**config.mk**
```make
export PLATFORM = ihp-sg13g2
export DESIGN_NAME = vga_timing_gen
export DESIGN_NICKNAME = d
export VERILOG_FILES = /design/src/rtl/vga_timing_gen.sv
export SDC_FILE = /design/constraint.sdc
export NUM_CORES = 1
export LEC_CHECK = 0
export BUFFER_PORTS_ARGS = -buffer_cell sg13g2_buf_2
export CORE_AREA = 20 20 84 112
export CTS_BUF_LIST = sg13g2_buf_8
export DETAILED_ROUTE_END_ITERATION = 10
export DIE_AREA = 0 0 104 132
export GPL_TIMING_DRIVEN = 0
export HOLD_SLACK_MARGIN = 0.06
export PLACE_DENSITY = 0.77
export SLEW_MARGIN = 5
export SYNTH_ARGS = -nofsm -noshare
export SYNTH_HDL_FRONTEND = slang
export SYNTH_SLANG_ARGS = --single-unit
```
**constraint.sdc**
```tcl
create_clock -name clk -period 1.89 [get_ports clk]
set_input_delay 0.4725 -clock clk [delete_from_list [all_inputs] [get_ports clk]]
set_output_delay 0.4725 -clock clk [all_outputs]
set_load 0.02 [all_outputs]
```
**src/rtl/vga_timing_gen.sv**
```systemverilog
// Parametrised VGA raster timing generator: pixel tick, syncs, video_on,
// raster position and line/frame strobes, with a freeze enable.
// Ports: clk, reset (async, active-high), en (1 = run, 0 = freeze)
//   p_tick      pixel strobe, 1 clk wide, once per CLK_DIV clks
//   hsync/vsync sync pulses, active level SYNC_POL
//   video_on    1 inside the visible area
//   pixel_x/y   current column/row
//   line_start  1 for the first clk of each line
//   frame_start 1 for the first clk of each frame
module vga_timing_gen #(
  parameter int CLK_DIV   = 4,
  parameter int H_DISPLAY = 640,
  parameter int H_FP      = 16,
  parameter int H_SYNC    = 96,
  parameter int H_BP      = 48,
  parameter int V_DISPLAY = 480,
  parameter int V_FP      = 10,
  parameter int V_SYNC    = 2,
  parameter int V_BP      = 33,
  parameter int SYNC_POL  = 0,
  parameter int CNT_W     = 10
) (
  input  logic             clk,
  input  logic             reset,
  input  logic             en,
  output logic             p_tick,
  output logic             hsync,
  output logic             vsync,
  output logic             video_on,
  output logic [CNT_W-1:0] pixel_x,
  output logic [CNT_W-1:0] pixel_y,
  output logic             line_start,
  output logic             frame_start
);

  localparam int H_TOTAL = H_DISPLAY + H_FP + H_SYNC + H_BP;
  localparam int V_TOTAL = V_DISPLAY + V_FP + V_SYNC + V_BP;
  localparam int DIV_W   = (CLK_DIV > 1) ? $clog2(CLK_DIV) : 1;

  localparam logic [DIV_W-1:0] DIV_MAX = DIV_W'(CLK_DIV - 1);

  localparam logic [CNT_W-1:0] X_MAX  = CNT_W'(H_TOTAL - 1);
  localparam logic [CNT_W-1:0] Y_MAX  = CNT_W'(V_TOTAL - 1);
  localparam logic [CNT_W-1:0] X_VIS  = CNT_W'(H_DISPLAY);
  localparam logic [CNT_W-1:0] Y_VIS  = CNT_W'(V_DISPLAY);
  localparam logic [CNT_W-1:0] HS_BEG = CNT_W'(H_DISPLAY + H_FP);
  localparam logic [CNT_W-1:0] HS_END = CNT_W'(H_DISPLAY + H_FP + H_SYNC - 1);
  localparam logic [CNT_W-1:0] VS_BEG = CNT_W'(V_DISPLAY + V_FP);
  localparam logic [CNT_W-1:0] VS_END = CNT_W'(V_DISPLAY + V_FP + V_SYNC - 1);

  localparam logic ACT = (SYNC_POL != 0);

  logic [DIV_W-1:0] div;
  logic [CNT_W-1:0] x_nxt;
  logic [CNT_W-1:0] y_nxt;
  logic             hs_nxt;
  logic             vs_nxt;
  logic             vo_nxt;
  logic             ls_q;
  logic             fs_q;

  assign p_tick = en & (div == DIV_MAX);

  // Next raster position; decodes use it so they line up with the counters.
  always_comb begin
    x_nxt = pixel_x;
    y_nxt = pixel_y;
    if (p_tick) begin
      if (pixel_x == X_MAX) begin
        x_nxt = '0;
        y_nxt = (pixel_y == Y_MAX) ? '0 : pixel_y + 1'b1;
      end else begin
        x_nxt = pixel_x + 1'b1;
      end
    end
    hs_nxt = (x_nxt >= HS_BEG && x_nxt <= HS_END) ? ACT : ~ACT;
    vs_nxt = (y_nxt >= VS_BEG && y_nxt <= VS_END) ? ACT : ~ACT;
    vo_nxt = (x_nxt < X_VIS) && (y_nxt < Y_VIS);
  end

  // Reset parks the raster on the last pixel so the first tick enters (0,0).
  always_ff @(posedge clk or posedge reset) begin
    if (reset) begin
      div      <= '0;
      pixel_x  <= X_MAX;
      pixel_y  <= Y_MAX;
      hsync    <= ~ACT;
      vsync    <= ~ACT;
      video_on <= 1'b0;
      ls_q     <= 1'b0;
      fs_q     <= 1'b0;
    end else begin
      if (en) begin
        div <= (div == DIV_MAX) ? '0 : div + 1'b1;
      end
      pixel_x  <= x_nxt;
      pixel_y  <= y_nxt;
      hsync    <= hs_nxt;
      vsync    <= vs_nxt;
      video_on <= vo_nxt;
      ls_q     <= p_tick && (x_nxt == '0);
      fs_q     <= p_tick && (x_nxt == '0) && (y_nxt == '0);
    end
  end

  // Strobes are suppressed while frozen.
  assign line_start  = ls_q & en;
  assign frame_start = fs_q & en;

endmodule

```
== Yosys cells after proc, flatten, opt, wreduce, memory -nomap -nowiden ==
Index checks and enable logic that the tools add are counted.
W data, S select, Z words.

* Flip-flop bits (word level): 27
* Latch bits: 0
* RAM bits: 0
* Memory bits (read-only): 0
* Bits of input ports: 3
* Output and inout port bits: 26
* Logic and storage cells: 38
* Memories kept: 0

* $add $sub $neg: 3
* Multiply operators: 0
* Divide/modulo/power cells: 0
* Magnitude comparators: 6
* Equality and inequality tests: 3
* Shifts and indexed selects: 0
* Mux-type cells: 8
* Bitwise operators: 3
* Reductions and logical operators: 7

{| class="wikitable"
|+ Operators by type and width
! cell !! number
|-
| $mux W10 || 5
|-
| $add A10 B1 Y10 const B || 2
|-
| $eq A10 B10 Y1 const B || 2
|-
| $logic_not A10 Y1 || 2
|-
| $ge A10 B10 Y1 const B || 1
|-
| $ge A10 B9 Y1 const B || 1
|-
| $le A10 B10 Y1 const B || 1
|-
| $le A10 B9 Y1 const B || 1
|-
| $lt A10 B10 Y1 const B || 1
|-
| $lt A10 B9 Y1 const B || 1
|-
| $logic_and A1 B1 Y1 || 5
|-
| $and A1 B1 Y1 || 3
|-
| $add A2 B1 Y2 const B || 1
|-
| $eq A2 B2 Y1 const B || 1
|-
| $mux W1 || 2
|-
| $mux W2 || 1
|}

== Logic depth before layout (Yosys ltp) ==
Gate-level depths: netlist of the first run.

* Word-level depth: 7
* Gate-level depth with buffers: 8
* Depth with buffers taken out: 6

== Worst setup path after synthesis of the first run ==
Ideal clock, no wire load.

* Path type: input to register
* Start point: in en
* End point: reg vsync
* Setup time: 0.124 ns
* Arrival time: 1.439 ns
* Data required time: 1.766 ns
* Setup slack: 0.327 ns
* Stages on the path: 8
* Path buffers: 2
* Cell sequence: nand3_1 > buf_2 > or3_2 > buf_2 > nor3_1 > xnor2_1 > nor4_1 > nor2b_1

* Word-level cells in the longest chain between the ends: 5
* Elaborated cells between the ends (all ways): 6
* Those cells by class: 2 x order compare; 2 x mux; 1 x bitwise; 1 x reduce/logical

{| class="wikitable"
|+ RTL lines
! what !! line !! source
|-
| from (decl) || 25 || <nowiki>input logic en,</nowiki>
|-
| $and A1 B1 Y1 * || 62 || <nowiki>assign p_tick = en & (div == DIV_MAX);</nowiki>
|-
| $mux W10 * || 68 || <nowiki>if (p_tick) begin</nowiki>
|-
| $ge A10 B9 Y1 / $le A10 B9 Y1 (equally long branches) || 77 || <nowiki>vs_nxt = (y_nxt >= VS_BEG && y_nxt <= VS_END) ? ACT : ~ACT;</nowiki>
|-
| $logic_and A1 B1 Y1 * || 77 ||
|-
| $mux W1 * || 77 ||
|-
| to (signal assigned) || 88 || <nowiki>vsync <= ~ACT;</nowiki>
|-
| to (signal assigned) || 99 || <nowiki>vsync <= vs_nxt;</nowiki>
|-
| to (decl) || 28 || <nowiki>output logic vsync,</nowiki>
|}

Every way passes the cells marked *; elsewhere a longest branch is shown, timed or not.
A chain may end at the register's enable or synchronous reset.

== Worst setup path in the final report of the first run ==
Same ends and word-level chain as after synthesis.

==> impl_metrics.py, run 1 <==
metrics = {
    "floorplan": {
        "initial_utilization": 0.493,
        "coreArea_um2": 5550,
        "io_pins": 29,
        "dieArea_um2": 13700,
        "fp.dieW_um": 104,
        "taps": 0,
        "dieHeight_um": 132,
        "fp-row-count": 23,
    },
    "finish": {
        "layout_common_cells": "31 x buf_2, 27 x dfrbpq_1, 21 x inv_1",
        "nets": 218,
        "multi_input_area_um2": 1250,
        "drive_gt1_frac": 0.206,
        "mostFrequentLayoutCell": "buf_2",
        "final_cells": 214,
        "regArea_um2": 1320,
        "fin_util": 0.574,
        "final_cell_area_um2": 3190,
        "area_growth_pct": 16.4,
        "fillCellCount": 306,
        "n_antenna_cell": 0,
    },
    "drt": {
        "drc": 0,
        "routed-wl-metal4_um": 276,
        "drtPass1Iterations": 4,
        "drt-total-wl_mm": 4.92,
        "drt-metal2-wl_mm": 2.64,
        "via_per_inst": 6.21,
        "drt-wirelength-per-cell_um": 23.0,
        "vias": 1329,
        "route.antenna.remaining_nets": 0,
        "detail_route.iter0.violations": 104,
        "wl_metal3_mm": 2.00,
    },
    "grt": {
        "grt_pass1_vias": 1257,
        "grt_pass1_wl_mm": 7.82,
        "grt_use_total": 0.0521,
        "grt_max_degree": 9,
        "antenna_found_initial": 0,
        "globalRoute.totalOverflow": 0,
    },
    "logic_synthesis": {
        "syn_area_um2": 2740,
        "synth_top_area_frac": 0.483,
        "synth_seq_cells": 27,
        "synth_warnings": 1,
        "syn_inst": 170,
        "syn_avg_cell_area_um2": 16.1,
        "synth_top_cell_by_area": "dfrbpq_1",
        "synthTopCellsByArea": "dfrbpq_1 48%, o21ai_1 5.6%, xnor2_1 5.3%",
        "syn_nets": 173,
        "ys_types": 30,
        "ys_seq_area_frac": 0.483,
    },
    "pwr": {
        "seq_power_share": 0.599,
        "pwr-share-comb": 0.197,
        "peakVddDrop_mv": 6.91,
        "powerDensity_nw_per_um2": 500,
        "p_clk_frac": 0.204,
        "p_switching_mw": 0.377,
        "swShare": 0.237,
        "p_int_mw": 1.22,
        "power.leakage_nw": 162,
    },
    "place": {
        "place_hpwl_mm": 3.86,
        "pre_cts_slack_ps": 4.01,
        "gp_congestion": 0.482,
        "placed_area_um2": 3060,
        "io_buffers": 28,
        "post-place-cells": 208,
    },
    "run": {
        "maxCapViolCount": 0,
    },
    "timing": {
        "fmax_ghz": 0.571,
        "hold_violations": 0,
        "clock_skew_ps": 3.40,
        "slew_violations": 0,
        "period_needed_ps": 1750,
        "worst_pin_slew_ps": 261,
        "drv_fanout": 0,
        "slew_headroom": 0.896,
        "finalSetupViolations": 0,
        "layout_setup_ws_ps": 140,
        "tns_ps": 0,
        "rsz0062_at_grt": "no",
        "timing.final.crit_share": 0.926,
    },
    "setup_path": {
        "crit_required_ps": 1910,
        "endpoint": "vsync$_DFF_PP1_",
        "reg2reg_slack_ps": 310,
        "timing.rr.start": "pixel_x[3]$_DFF_PP1_",
        "cp_max_fo": 8,
        "end_kind": "flip-flop",
        "cp.arrival_ps": 1770,
        "critPathLaunch": "en",
        "path_class": "in2reg",
        "start_kind": "input port",
        "r2r_end": "vsync$_DFF_PP1_",
        "reg2reg_depth": 8,
    },
    "clocking": {
        "cts-root-buf": "buf_8",
        "cts_resized": 0,
        "hold_buffers": 0,
        "cts_tree": "built",
        "post-cts-setup-buffers": 0,
        "cts_sinks": 27,
        "worstSkewPairLatency_ps": 140,
        "cts_made_buffers": 5,
        "htree_levels": 2,
        "cts_buffer_depth": 2,
        "clkSlewWorstSetupHoldPaths_ps": 30,
    },
    "run_status": {
        "outcome": "finished, final reports clean",
    },
    "hold_path": {
        "min_path_type": "reg2reg",
    },
}
flip-flops by register name, indices dropped and copies added, names as in the netlist:
| signal | flops |
|---|---|
| pixel_x | 10 |
| hsync | 1 |
| vsync | 1 |
| ls_q | 1 |
| video_on | 1 |
| fs_q | 1 |
| div | 2 |
| pixel_y | 10 |
worst min-delay path by stage:
stage	startpoint	to	slack, ps	depth (start not counted)
2_1_floorplan	div[1]$_DFFE_PP0P_	div[1]$_DFFE_PP0P_	260	1
3_3_place_gp	div[1]$_DFFE_PP0P_	div[1]$_DFFE_PP0P_	280	1
3_5_place_dp	div[1]$_DFFE_PP0P_	div[1]$_DFFE_PP0P_	280	1
4_1_cts	div[1]$_DFFE_PP0P_	div[1]$_DFFE_PP0P_	290	1
5_1_grt	div[0]$_DFFE_PP0P_	div[0]$_DFFE_PP0P_	320	1
6_report	div[1]$_DFFE_PP0P_	div[1]$_DFFE_PP0P_	290	1
synth_stat cells:
library cell and number:
a221oi_1 1, or3_2 1, nand2_1 10, or2_1 1, nor3_2 1, o21ai_1 17, or3_1 1, and2_1 5
nand3_1 9, mux2_1 1, xor2_1 5, a21oi_1 10, dfrbpq_1 27, nor4_1 8, xnor2_1 10, and3_1 2
nor3_1 6, buf_4 1, inv_1 20, a21o_1 2, buf_2 3, nor2_1 13, nor4_2 4, and4_2 1
nand4_1 2, nor2b_1 1, and4_1 2, buf_1 2, nand2b_1 1, or4_1 3
area by class of cell:
cell class | count | share of cell area
clock buffer | 5 | 0.0370
sequential | 27 | 0.415
inverter | 20 | 0.0341
clock inverter | 1 | 0.00171
buffer | 6 | 0.0176
multi-input combinational | 117 | 0.392
timing repair buffer | 38 | 0.102
kinds of logic (layout without fill, tap and decap cells):
kind of cell              after synthesis  after routing  share of synthesized area
DFF                                    27             27                      0.483
AOI/OAI and AO/OA                      30             30                      0.104
and+or+nand+nor                        71             71                      0.266
buffers and inverters                  26             70                     0.0603
muxes                                   1              1                    0.00663
xor gates and xnor gates               15             15                     0.0795
routing by layer:
layer,part of all wire,GRT usage,up-vias
Metal1,-,-,696
Metal2,0.54,0.146,580
Metal3,0.41,0.0721,51
Metal4,0.056,0,2
Metal5,0.00061,0,-
worst max-delay path, stage by stage:
cell     delay (ps)
buf_2            80
nand3_1          80
buf_2           130
or3_2           210
buf_2           100
buf_1           140
nor3_1          150
xnor2_1         130
nor4_1          160
nor2b_1         120
stage by stage:
stage | power [mW] | hold slack [ps]
floorplan | 1.16 | 260
global placement | 1.27 | 275
detailed placement | 1.28 | 280
CTS | 1.61 | 292
global route | 1.67 | 319
finish | 1.59 | 285
power groups by stage:
stage          clock [mW]  sequential (mW)  combinational (mW)
3_5_place_dp            0            0.963               0.317
4_1_cts             0.333            0.956               0.320
5_1_grt             0.354            0.965               0.347
6_report            0.325            0.956               0.314
2_1_floorplan           0            0.962               0.201
3_3_place_gp            0            0.959               0.307
Note: power is estimated with default switching activity, not from simulation.
==> inputs of run 2 (changes only) <==
CTS_BUF_LIST = not set   (was sg13g2_buf_8)
==> run 2 against run 1 <==
Worst hold slack better by 10 ps. Worst setup slack gained 45 ps. Highest routed layer is now Metal4. Final cell count unchanged.
==> impl_metrics.py, run 2 (synthesis results as in run 1) <==
metrics = {
    "run_status": {
        "outcome": "finished, final reports clean",
    },
    "clocking": {
        "htree_levels": 2,
        "cts_buffer_depth": 2,
        "cts_made_buffers": 5,
        "clkSlewWorstSetupHoldPaths_ps": 50,
        "cts-root-buf": "buf_4",
        "cts_tree": "built",
        "post-cts-setup-buffers": 0,
        "cts_resized": 0,
        "cts_sinks": 27,
        "worstSkewPairLatency_ps": 200,
        "hold_buffers": 0,
    },
    "timing": {
        "tns_ps": 0,
        "clock_skew_ps": 8.26,
        "hold_violations": 0,
        "timing.final.crit_share": 0.902,
        "slew_headroom": 0.896,
        "drv_fanout": 0,
        "rsz0062_at_grt": "no",
        "period_needed_ps": 1710,
        "fmax_ghz": 0.586,
        "worst_pin_slew_ps": 261,
        "slew_violations": 0,
        "finalSetupViolations": 0,
    },
    "drt": {
        "drc": 0,
        "routed-wl-metal4_um": 256,
        "detail_route.iter0.violations": 129,
        "via_per_inst": 6.34,
        "vias": 1356,
        "drt-wirelength-per-cell_um": 23.1,
        "drtPass1Iterations": 4,
        "wl_metal3_mm": 2.03,
        "drt-metal2-wl_mm": 2.66,
        "drt-total-wl_mm": 4.94,
        "route.antenna.remaining_nets": 0,
    },
    "finish": {
        "fin_util": 0.566,
        "final_cells": 214,
        "layout_common_cells": "31 x buf_2, 27 x dfrbpq_1, 21 x inv_1",
        "n_antenna_cell": 0,
        "area_growth_pct": 14.8,
        "fillCellCount": 312,
        "drive_gt1_frac": 0.206,
        "mostFrequentLayoutCell": "buf_2",
        "nets": 218,
        "reg_top3": "pixel_x (10), pixel_y (10), div (2)",
    },
    "place": {
        "post-place-cells": 208,
        "io_buffers": 28,
        "place_hpwl_mm": 3.86,
        "gp_congestion": 0.482,
    },
    "grt": {
        "grt_max_degree": 9,
        "grt_pass1_wl_mm": 7.81,
        "globalRoute.totalOverflow": 0,
        "antenna_found_initial": 0,
        "grt_pass1_vias": 1261,
        "grt_use_total": 0.0522,
    },
    "setup_path": {
        "cp_common_cell": "buf_2",
        "end_kind": "flip-flop",
        "cp.arrival_ps": 1770,
        "crit_required_ps": 1960,
        "cpLargestDelayFamily": "simple AND/OR/NAND/NOR gates",
        "cp.buffers_inverters": 4,
        "reg2reg_slack_ps": 300,
        "cp_max_fo": 8,
        "slowest_stage": "or3_2",
        "max_stage_delay_ps": 210,
        "path_class": "in2reg",
        "timing.rr.start": "pixel_x[3]$_DFF_PP1_",
        "r2r_end": "vsync$_DFF_PP1_",
        "reg2reg_depth": 8,
        "start_kind": "input port",
        "path_cells": "buf_2, nand3_1, buf_2, or3_2, buf_2, buf_1, nor3_1, xnor2_1, nor4_1, nor2b_1",
    },
    "hold_path": {
        "hp-start": "div[1]$_DFFE_PP0P_",
        "hold_path_end": "div[1]$_DFFE_PP0P_",
        "whs_path_depth": 1,
        "min_path_type": "reg2reg",
    },
    "floorplan": {
        "io_pins": 29,
        "dieArea_um2": 13700,
        "fp.dieW_um": 104,
        "taps": 0,
        "dieHeight_um": 132,
        "fp-row-count": 23,
        "initial_utilization": 0.493,
        "coreArea_um2": 5550,
    },
    "run": {
        "maxCapViolCount": 0,
    },
    "pwr": {
        "peakVddDrop_mv": 6.44,
        "power.leakage_nw": 163,
        "powerDensity_nw_per_um2": 472,
    },
}
run 2: cell count changes in the layout (fill, tap and decap cells not counted):
cell,change
buf_4,+5
buf_8,-5
run 2: power breakdown:
part / internal (mW) / switching, mW
clock: 0.0994 / 0.116
sequential: 0.892 / 0.0600
combinational: 0.125 / 0.190
run 2: area by class of cell:
class	count	area (um2)	share of cell area
Inverter	20	109	0.0346
Clock buffer	5	72.6	0.0231
Multi-Input combinational cell	117	1250	0.398
Timing Repair Buffer	38	327	0.104
Sequential cell	27	1320	0.421
Buffer	6	56.2	0.0179
Clock inverter	1	5.44	0.00173
run 2: worst reg2reg max path: cells and delay by family, from the launching register on:
family,cells,stage delay (ps)
xor+xnor,1,130
simple gates,5,870
flops,1,230
buf+inv,2,240
run 2: routing by layer:
layer / GRT usage / vias to the layer above / share of wire
Metal5: 0 / - / 0
Metal4: 0 / 0 / 0.052
Metal3: 0.0728 / 48 / 0.41
Metal2: 0.145 / 610 / 0.54
Metal1: - / 698 / -
run 2: stage by stage:
stage / hold slack, ps / power (mW) / setup slack (ps) / instance area (um2)
floorplan: 260 / 1.16 / 327 / 2740
global placement: 275 / 1.27 / 57.8 / 2990
detailed placement: 280 / 1.28 / 4.01 / 3060
CTS: 297 / 1.49 / 204 / 3140
global route: 324 / 1.55 / 90.2 / 3140
finish: 295 / 1.48 / 185 / 3140
run 2: how the worst max path moves through the flow:
stage | depth (start not counted) | startpoint | end
global placement | 8 | en | fs_q$_DFF_PP0_
CTS | 10 | en | vsync$_DFF_PP1_
finish | 10 | en | vsync$_DFF_PP1_
detailed placement | 10 | en | vsync$_DFF_PP1_
floorplan | 8 | en | vsync$_DFF_PP1_
global route | 10 | en | vsync$_DFF_PP1_
